--- src/rtl/dds_pkg.sv ---
// Shared constants for the polyphonic DDS voice bank: top-octave note increments,
// waveform codes and signed sample limits.
package dds_pkg;

   typedef enum logic [2:0] {
      WAVE_SAW      = 3'd0,
      WAVE_SQUARE   = 3'd1,
      WAVE_TRIANGLE = 3'd2,
      WAVE_SILENCE  = 3'd3
   } wave_e;

   // Phase increments for octave 10 (notes 120..131); lower octaves shift right.
   localparam logic [31:0] NOTE_TABLE [12] = '{
      32'd749115489,  32'd793660200,  32'd840853800,  32'd890853900,
      32'd943827200,  32'd999950100,  32'd1059410300, 32'd1122405600,
      32'd1189147400, 32'd1259857500, 32'd1334772900, 32'd1414142000
   };

   function automatic int sample_max(input int w);
      return (1 << (w - 1)) - 1;
   endfunction

   function automatic int sample_min(input int w);
      return -(1 << (w - 1));
   endfunction

   function automatic logic [31:0] note_increment(input logic [7:0] note);
      logic [3:0] semitone;
      logic [3:0] octave;
      semitone = 4'(note % 8'd12);
      octave   = 4'(note / 8'd12);
      if (note[7]) return '0;
      return NOTE_TABLE[semitone] >> (4'd10 - octave);
   endfunction

endpackage

--- src/rtl/dds_wave_shaper.sv ---
// Combinational waveform former: top phase bits, waveform code and duty
// threshold in, one signed sample out.
module dds_wave_shaper
   import dds_pkg::*;
#(
   parameter int SAMPLE_W = 16
) (
   input  logic [SAMPLE_W:0]          phase_top,
   input  logic [2:0]                 form,
   input  logic [6:0]                 pulse_width,
   output logic signed [SAMPLE_W-1:0] sample
);
   localparam logic signed [SAMPLE_W-1:0] S_MAX = SAMPLE_W'(sample_max(SAMPLE_W));
   localparam logic signed [SAMPLE_W-1:0] S_MIN = SAMPLE_W'(sample_min(SAMPLE_W));

   logic [SAMPLE_W:0] tri_fold;

   always_comb begin
      // Upper half mirrors down; the exact midpoint folds to 2^SAMPLE_W and saturates.
      tri_fold = phase_top[SAMPLE_W] ? -phase_top : phase_top;
      case (form)
         WAVE_SAW:      sample = {~phase_top[SAMPLE_W], phase_top[SAMPLE_W-1 -: SAMPLE_W-1]};
         WAVE_SQUARE:   sample = (phase_top[SAMPLE_W -: 7] < pulse_width) ? S_MAX : S_MIN;
         WAVE_TRIANGLE: sample = tri_fold[SAMPLE_W] ? S_MAX
                                : {~tri_fold[SAMPLE_W-1], tri_fold[SAMPLE_W-2:0]};
         default:       sample = '0;
      endcase
   end

endmodule

--- src/rtl/poly_dds_voice_bank.sv ---
// Time-multiplexed bank of DDS voices: one voice per cycle through a read/shape/
// accumulate pipeline, producing one mixed sample per frame.
module poly_dds_voice_bank
   import dds_pkg::*;
#(
   parameter int  NUM_VOICES = 8,
   parameter int  PHASE_W    = 32,
   parameter int  SAMPLE_W   = 16,
   localparam int VIDX_W     = $clog2(NUM_VOICES),
   localparam int OUT_W      = SAMPLE_W + VIDX_W
) (
   input  logic                    CLK,
   input  logic                    RESET,
   input  logic                    CFG_WE,
   input  logic [VIDX_W-1:0]       CFG_VOICE,
   input  logic [7:0]              NOTE,
   input  logic                    GATE,
   input  logic [2:0]              form,
   input  logic [6:0]              pulse_width,
   output logic signed [OUT_W-1:0] MIX,
   output logic                    MIX_VALID
);
   localparam logic [VIDX_W-1:0] LAST_SLOT = VIDX_W'(NUM_VOICES - 1);

   logic               gate_r  [NUM_VOICES];
   logic [2:0]         form_r  [NUM_VOICES];
   logic [6:0]         pw_r    [NUM_VOICES];
   logic [PHASE_W-1:0] inc_r   [NUM_VOICES];
   logic [PHASE_W-1:0] phase_r [NUM_VOICES];

   logic [VIDX_W-1:0]  slot;
   logic               cfg_hit;
   logic [PHASE_W-1:0] cfg_inc;

   logic               s1_valid, s1_first, s1_last, s1_gate;
   logic [2:0]         s1_form;
   logic [6:0]         s1_pw;
   logic [SAMPLE_W:0]  s1_phase_top;

   logic                       s2_valid, s2_first, s2_last;
   logic signed [SAMPLE_W-1:0] shaped, s2_sample;
   logic signed [OUT_W-1:0]    sample_ext, acc, acc_next;

   assign cfg_hit = CFG_WE && ({1'b0, CFG_VOICE} < (VIDX_W + 1)'(NUM_VOICES));
   assign cfg_inc = PHASE_W'(note_increment(NOTE));

   always_ff @(posedge CLK or posedge RESET) begin
      if (RESET)                  slot <= '0;
      else if (slot == LAST_SLOT) slot <= '0;
      else                        slot <= slot + VIDX_W'(1);
   end

   // A write lands after S1 has sampled the old config; a retrigger overrides the phase step.
   always_ff @(posedge CLK or posedge RESET) begin
      if (RESET) begin
         for (int v = 0; v < NUM_VOICES; v++) begin
            gate_r[v]  <= 1'b0;
            form_r[v]  <= '0;
            pw_r[v]    <= '0;
            inc_r[v]   <= '0;
            phase_r[v] <= '0;
         end
      end else begin
         for (int v = 0; v < NUM_VOICES; v++) begin
            if (slot == VIDX_W'(v) && gate_r[v])
               phase_r[v] <= phase_r[v] + inc_r[v];
            if (cfg_hit && CFG_VOICE == VIDX_W'(v)) begin
               gate_r[v] <= GATE;
               form_r[v] <= form;
               pw_r[v]   <= pulse_width;
               inc_r[v]  <= cfg_inc;
               if (GATE && !gate_r[v])
                  phase_r[v] <= '0;
            end
         end
      end
   end

   always_ff @(posedge CLK or posedge RESET) begin
      if (RESET) begin
         s1_valid     <= 1'b0;
         s1_first     <= 1'b0;
         s1_last      <= 1'b0;
         s1_gate      <= 1'b0;
         s1_form      <= '0;
         s1_pw        <= '0;
         s1_phase_top <= '0;
      end else begin
         s1_valid     <= 1'b1;
         s1_first     <= (slot == '0);
         s1_last      <= (slot == LAST_SLOT);
         s1_gate      <= gate_r[slot];
         s1_form      <= form_r[slot];
         s1_pw        <= pw_r[slot];
         s1_phase_top <= phase_r[slot][PHASE_W-1 -: SAMPLE_W+1];
      end
   end

   dds_wave_shaper #(.SAMPLE_W(SAMPLE_W)) u_shaper (
      .phase_top   (s1_phase_top),
      .form        (s1_form),
      .pulse_width (s1_pw),
      .sample      (shaped)
   );

   always_ff @(posedge CLK or posedge RESET) begin
      if (RESET) begin
         s2_valid  <= 1'b0;
         s2_first  <= 1'b0;
         s2_last   <= 1'b0;
         s2_sample <= '0;
      end else begin
         s2_valid  <= s1_valid;
         s2_first  <= s1_first;
         s2_last   <= s1_last;
         s2_sample <= s1_gate ? shaped : '0;
      end
   end

   assign sample_ext = {{VIDX_W{s2_sample[SAMPLE_W-1]}}, s2_sample};
   assign acc_next   = s2_first ? sample_ext : acc + sample_ext;

   always_ff @(posedge CLK or posedge RESET) begin
      if (RESET) begin
         acc       <= '0;
         MIX       <= '0;
         MIX_VALID <= 1'b0;
      end else begin
         MIX_VALID <= s2_valid && s2_last;
         if (s2_valid)
            acc <= acc_next;
         if (s2_valid && s2_last)
            MIX <= acc_next;
      end
   end

endmodule

--- config.mk ---
export PLATFORM = asap7
export DESIGN_NAME = poly_dds_voice_bank
export DESIGN_NICKNAME = d
export VERILOG_FILES = /design/src/rtl/dds_pkg.sv /design/src/rtl/dds_wave_shaper.sv /design/src/rtl/poly_dds_voice_bank.sv
export SDC_FILE = /design/constraint.sdc
export NUM_CORES = 2
export LEC_CHECK = 0
export BUFFER_PORTS_ARGS = -buffer_cell BUFx2_ASAP7_75t_R
export CAP_MARGIN = 20
export CORE_ASPECT_RATIO = 2
export CORE_MARGIN = 1
export CORE_UTILIZATION = 60
export CORNER = BC
export CTS_CLUSTER_SIZE = 20
export DETAILED_ROUTE_END_ITERATION = 6
export HOLD_SLACK_MARGIN = 2.0
export PLACE_DENSITY = 0.9
export SYNTH_ARGS = -nofsm -noshare
export SYNTH_HDL_FRONTEND = slang
export SYNTH_SLANG_ARGS = --single-unit
--- constraint.sdc ---
# times in ps, capacitances in fF
create_clock -name CLK -period 2690 [get_ports CLK]
set_input_delay 403.5 -clock CLK [delete_from_list [all_inputs] [get_ports CLK]]
set_output_delay 403.5 -clock CLK [all_outputs]
set_load 2 [all_outputs]
# After elaboration in Yosys (flattened, before gate mapping)
# Memories as Yosys holds them, arrays and structs flattened.
# Cells that the tools add are included.
# Widths: inputs -> output; s select.
dict set report totals {
  regBits 692
  memories 1
  elab_cells 178
  out_inout_bits 20
  rom_bits 512
  input_bits 25
}
dict set report classes {
  eq_ne 16
  order_cmp 3
  n_div 2
  muxes 48
  n_reduce_logical 36
  shifts 1
  bitwise 4
  addsub 12
}
# memory depth width rd rd_ports_with_merged_regs wr line_no
set memory_table {}
lappend memory_table {{(name not given)} 16 32 1 0 0 dds_pkg.sv:33} ;# return NOTE_TABLE[semitone] >> (4'd10 - octave);
# op count
set op_table {}
lappend op_table {{$mux 32} 30}
lappend op_table {{$add 32x32->32} 8}
lappend op_table {{$bmux 32 s3} 1}
lappend op_table {{$mux 16} 3}
lappend op_table {{$pmux 16 s3} 1}
lappend op_table {{$shr 32x4->32} 1}
lappend op_table {{$logic_and 1x1->1} 25}
lappend op_table {{$eq 3x3->1 const B} 8}
lappend op_table {{$bmux 7 s3} 1}
lappend op_table {{$add 19x16->19} 1}
lappend op_table {{$mux 19} 1}
lappend op_table {{$mux 17} 1}
lappend op_table {{$neg 17->17} 1}
lappend op_table {{$eq 3x2->1 const B} 5}
lappend op_table {{$mux 7} 2}
lappend op_table {{$bmux 3 s3} 1}
lappend op_table {{$eq 3x1->1 const B} 3}
lappend op_table {{$logic_not 3->1} 3}
lappend op_table {{$mux 3} 3}
lappend op_table {{$div 8x4->8 const B} 1}
lappend op_table {{$logic_not 1->1} 8}
lappend op_table {{$mod 8x4->8 const B} 1}
lappend op_table {{$lt 7x7->1} 1}
lappend op_table {{$ge 5x5->1 const B} 1}
lappend op_table {{8 further kinds} 11}

# Depth between registers and ports, before layout
dict set report depth {
  ltp_word 7
  depth_mapped 18
  depth_no_buf 17
}

# Hierarchy
# A second synthesis with hierarchy kept.
dict set report unflattened {
  cells_unflattened 5354
  area_unflattened_um2 736.786
}
# mod cells_each instances area_each_um2
set by_module_without_submodules {}
lappend by_module_without_submodules {poly_dds_voice_bank 5234 1 723.780}
lappend by_module_without_submodules {dds_wave_shaper 120 1 13.005}

# Worst setup path after synthesis
# OpenSTA, ideal clock, no wires.
dict set report synth_timing {
  kind {input to register}
  startpoint {input NOTE[3]}
  endpoint {register inc_r[131] in the netlist's numbering}
  required_ps 2675.2
  setup_time_ps 14.8
  arrival_ps 699.8
  slack_ps 1975.4
  path_buffers 3
  cell_stages 14
  path_cell_list {BUFx6f -> BUFx6f -> NAND2x1 -> OA211x2 -> OR3x1 -> OR3x1 -> BUFx6f -> OR3x2 -> OA211x2 -> OA21x2 -> OR3x1 -> OA211x2 -> AOI211x1 -> AO21x1}
}
dict set report synth_between {
  elab_chain_len 7
  elab_cells_between_ends 9
}
# element line_no
set synth_rtl {}
lappend synth_rtl {{start: declaration} poly_dds_voice_bank.sv:16} ;# input logic [7:0] NOTE,
lappend synth_rtl {{$mod 8x4->8} dds_pkg.sv:30} ;# semitone = 4'(note % 8'd12);
lappend synth_rtl {{$not 4->5 (implied by the code)} dds_pkg.sv:33}
lappend synth_rtl {{$mem_v2 16x32} n/a}
lappend synth_rtl {{$mux 32 (implied by the code) (2 in series)} dds_pkg.sv:33}
lappend synth_rtl {{$shr 32x4->32 (*)} dds_pkg.sv:33}
lappend synth_rtl {{$mux 32 (*)} dds_pkg.sv:33}
lappend synth_rtl {{end signal: indexed assignment} poly_dds_voice_bank.sv:71} ;# inc_r[v] <= cfg_inc;
lappend synth_rtl {{end: declaration} poly_dds_voice_bank.sv:28} ;# logic [PHASE_W-1:0] inc_r [NUM_VOICES];
# Every way passes the cells marked *; elsewhere a longest branch is shown, timed or not. The select of a mux whose other input is x is not followed.
# A chain may end at the register's enable or synchronous reset.

# Worst setup path in the final report
dict set report layout_timing {
  startpoint {input NOTE[7]}
  endpoint {register inc_r[111] in the netlist's numbering}
}
dict set report layout_between {
  elab_chain_len 7
  elab_cells_between_ends 10
}
# element line_no
set layout_rtl {}
lappend layout_rtl {{$mod 8x4->8} dds_pkg.sv:30}
lappend layout_rtl {{$not 4->5 (implied by the code)} dds_pkg.sv:33}
lappend layout_rtl {{$mem_v2 16x32} n/a}
lappend layout_rtl {{$mux 32 (implied by the code) (2 in series)} dds_pkg.sv:33}
lappend layout_rtl {{$shr 32x4->32} dds_pkg.sv:33}
lappend layout_rtl {{$mux 32 (*)} dds_pkg.sv:33}
# Marked as above.

==> impl_results.md <==
* Routed WL per cell at 2.90 µm
* FF+latch count, synth at 684
* R2R depth at 5
* Area leader, netlist: DFFASRHQNx1
* P_sw at 0.957 mW
* Cts hold-fix bufs at 0
* Core ar. at 1260 µm²
* CTS max path bufs at 3
* Synth-to-Final Area Change at 4.86%
* IO Pins at 45
* Clock sinks at 684
* Setup TNS at 0 ps
* Pwr per Cell Area at 3090 nW/µm²
* Maximum clock rate at 1140 MHz
* Mapped Area at 762 µm²
* Reg2Reg Setup Slack at 2225 ps
* Clock-pin transition on the worst setup and hold timing paths at 13 ps
* Worst hold margin at 28.3 ps
* Part of the power in registers at 32.2%
* Worst Hold End: s2_last
* Detailed-route via count at 54.2k
* Share of the yosys chip area belonging to registers at 34.0%
* Leakage at 459 nW
* Synth warn at 1
* Total GRT Usage at 15.4%
* Setup crit start kind: input port
* Core Util, Final at 63.2%
* Final nets at 5991
* CTS tree: done
* Die width at 27.2 µm
* Maximum vdd ir drop at 1.14 mV
* Worst R2R Start: slot[1]
* Total wire length at 18.6 mm
* Hold Crit Depth at 1
* Vias/cell at 8.44
* Fin crit share at 32.6%
* Setup crit end kind: flip-flop
* Clock skew at 8.61 ps
* 1st-iter DRT viols at 1677
* Vias in the first global route at 49.9k
* Endpoints failing hold at 0
* Initial Utilization at 60.3%
* Status: completed
* Cell area after layout at 799 µm²
* Max cap viols at 0
* Ranking of synthesized cells by area: DFFASRHQNx1, AO21x1, XNOR2x2
* HPWL Detailed at 14.0 mm
* Chip Height at 52.4 µm
* Most used DFF post-synth: DFFASRHQNx1
* Reg2reg end: phase_r[164]
* Total CTS buffers at 40
* Later-pin clock latency in the skew report at 72 ps
* HP Class: flip-flop to flip-flop
* # fillers at 5857
* Combinational share of power at 54.2%
* Commonest non-fill, non-tap cell in the layout: TIEHIx1
* FFs w/ async S/R, synth at 100%
* Int Pwr at 1.51 mW
* Postcts setup bufs at 0
* Die area at 1420 µm²
* Cell Rows at 186
* Crit path DAT at 936 ps
* Clock network power share at 13.6%
* Switching share of power at 38.7%
* Critical path class: input port to flip-flop
* Final ANT Viol Nets at 0
* # diodes at 0
* Post-synthesis cell type count at 51
* Root buffer cell: BUFx16f
* Slew headroom at 17.6%
* Pwr Total at 2.47 mW
* Drt drc at 0
* Post_cts resized at 0
* Port Buffers at 44
* Average size of a mapped cell at 0.137 µm²
* Min Tclk post-route at 878 ps
* Share of the synthesized area in the top cell type at 34.0%
* Pre-Repair DR Iteration Count at 6
* Crit path required time at 2749 ps
* Slew @ Worst Pin at 264 ps
* Routability cong. at 0.642
* Slew Limit Fails at 0
* RSZ-0062 raised after global routing: no
* Worst-path maximum fanout at 57
* Share of cells above drive strength 1 at 33.4%
* Final Setup Violations at 0
* DP Area at 781 µm²
* Largest net degree at the start of global routing at 133
* Hold Startpoint: s1_last
* First-pass GRT wire length at 27.7 mm
* Post-synthesis cell count at 5575
* Most frequent cells in the layout: TIEHIx1, DFFASRHQNx1, AO21x1
* H-tree depth at 2
* Grt total ovfl at 0
registers in the layout, indices dropped and copies added (netlist names), 3 cells and up:
| name | cells |
|---|---|
| pw_r | 56 |
| inc_r | 248 |
| form_r | 24 |
| MIX | 19 |
| gate_r | 8 |
| s1_phase_top | 17 |
| acc | 19 |
| slot | 3 |
| s1_pw | 7 |
| s1_form | 3 |
| phase_r | 256 |
| s2_sample | 16 |
how the worst max path moves through the flow:
stage	startpoint	to	slack [ps]	depth (start not counted)
floorplan	RESET	MIX[0]	966	1
global placement	NOTE[7]	inc_r[47]	1770	13
detailed placement	NOTE[7]	inc_r[47]	1764	13
CTS	NOTE[7]	inc_r[111]	1838	13
global route	NOTE[7]	inc_r[15]	1810	13
finish	NOTE[7]	inc_r[111]	1812	13
synthesized netlist by cell type, types with 14 or more instances:
cell type,count
AO22x1,26
OR4x1,26
XOR2x2,231
NOR2x1,318
OA31x2,21
AO21x1,574
NAND3x1,18
AOI21x1,93
OAI22x1,32
DFFASRHQNx1,684
MAJx2,257
NAND2x1,316
NOR3x1,14
OA211x2,140
INVx1,268
AOI211x1,25
OA21x2,328
AO221x1,50
OA22x2,37
AO32x1,26
OAI21x1,207
AND3x1,266
AND4x1,44
OA222x2,36
OR3x1,248
BUFx2,413
XNOR2x2,238
AND2x2,331
AO31x2,20
OR2x2,190
through the flow:
stage               std cells  worst slack, ps
global route             6422             1810
floorplan                6259              966
finish                   6422             1812
CTS                      6422             1838
detailed placement       6378             1764
global placement         6377             1770
logic make-up (layout without fill, tap and decap cells):
group	Yosys count	count (layout)	share of synthesized area, %
AO/OA/AOI/OAI	1651	1651	24.4
XOR/XNOR	469	469	9.87
adder cells (fa/ha/maj)	269	269	4.75
buffers and inverters	702	399	5.77
flip-flops	684	684	34.0
other	1	685	0.00574
AND/OR/NAND/NOR	1799	1799	21.2
power by group through the flow:
stage | clock (mW) | sequential, mW | combinational (mW)
after CTS | 0.335 | 0.792 | 1.33
final | 0.336 | 0.795 | 1.34
after detailed placement | 0 | 0.798 | 1.32
after floorplan | 0 | 0.702 | 1.31
after global placement | 0 | 0.794 | 1.30
after global routing | 0.345 | 0.803 | 1.38
layer usage:
layer / GRT usage, % / vias to the layer above / routed length, µm
M2: 25.7 / 30200 / 4360
M1: - / 19300 / -
M7: 0 / - / 0
M3: 37.0 / 4048 / 10600
M6: 0 / 0 / 0
M4: 1.67 / 571 / 1720
M5: 10.2 / 0 / 1980
critical path, stage by stage:
cell,delay (ps)
BUFx2,38
INVx1,75
OR3x1,40
AOI21x1,13
NOR3x1,14
AND3x1,14
BUFx3,33
OR3x1,45
NAND2x1,97
OAI21x1,29
OA211x2,37
AO21x1,38
AO21x1,23
final cells by class:
| class | count | area (µm²) | share of cell area [%] |
|---|---|---|---|
| clock buffer | 43 | 17.8 | 2.23 |
| clock inverter | 1 | 0.350 | 0.0438 |
| inverter | 269 | 11.8 | 1.48 |
| multi-input combinational | 4188 | 459 | 57.4 |
| sequential | 684 | 259 | 32.5 |
| tap | 466 | 13.6 | 1.70 |
| tie | 685 | 30.0 | 3.75 |
| timing repair buffer | 86 | 7.41 | 0.927 |
Note: power is estimated with default switching activity, not from simulation.
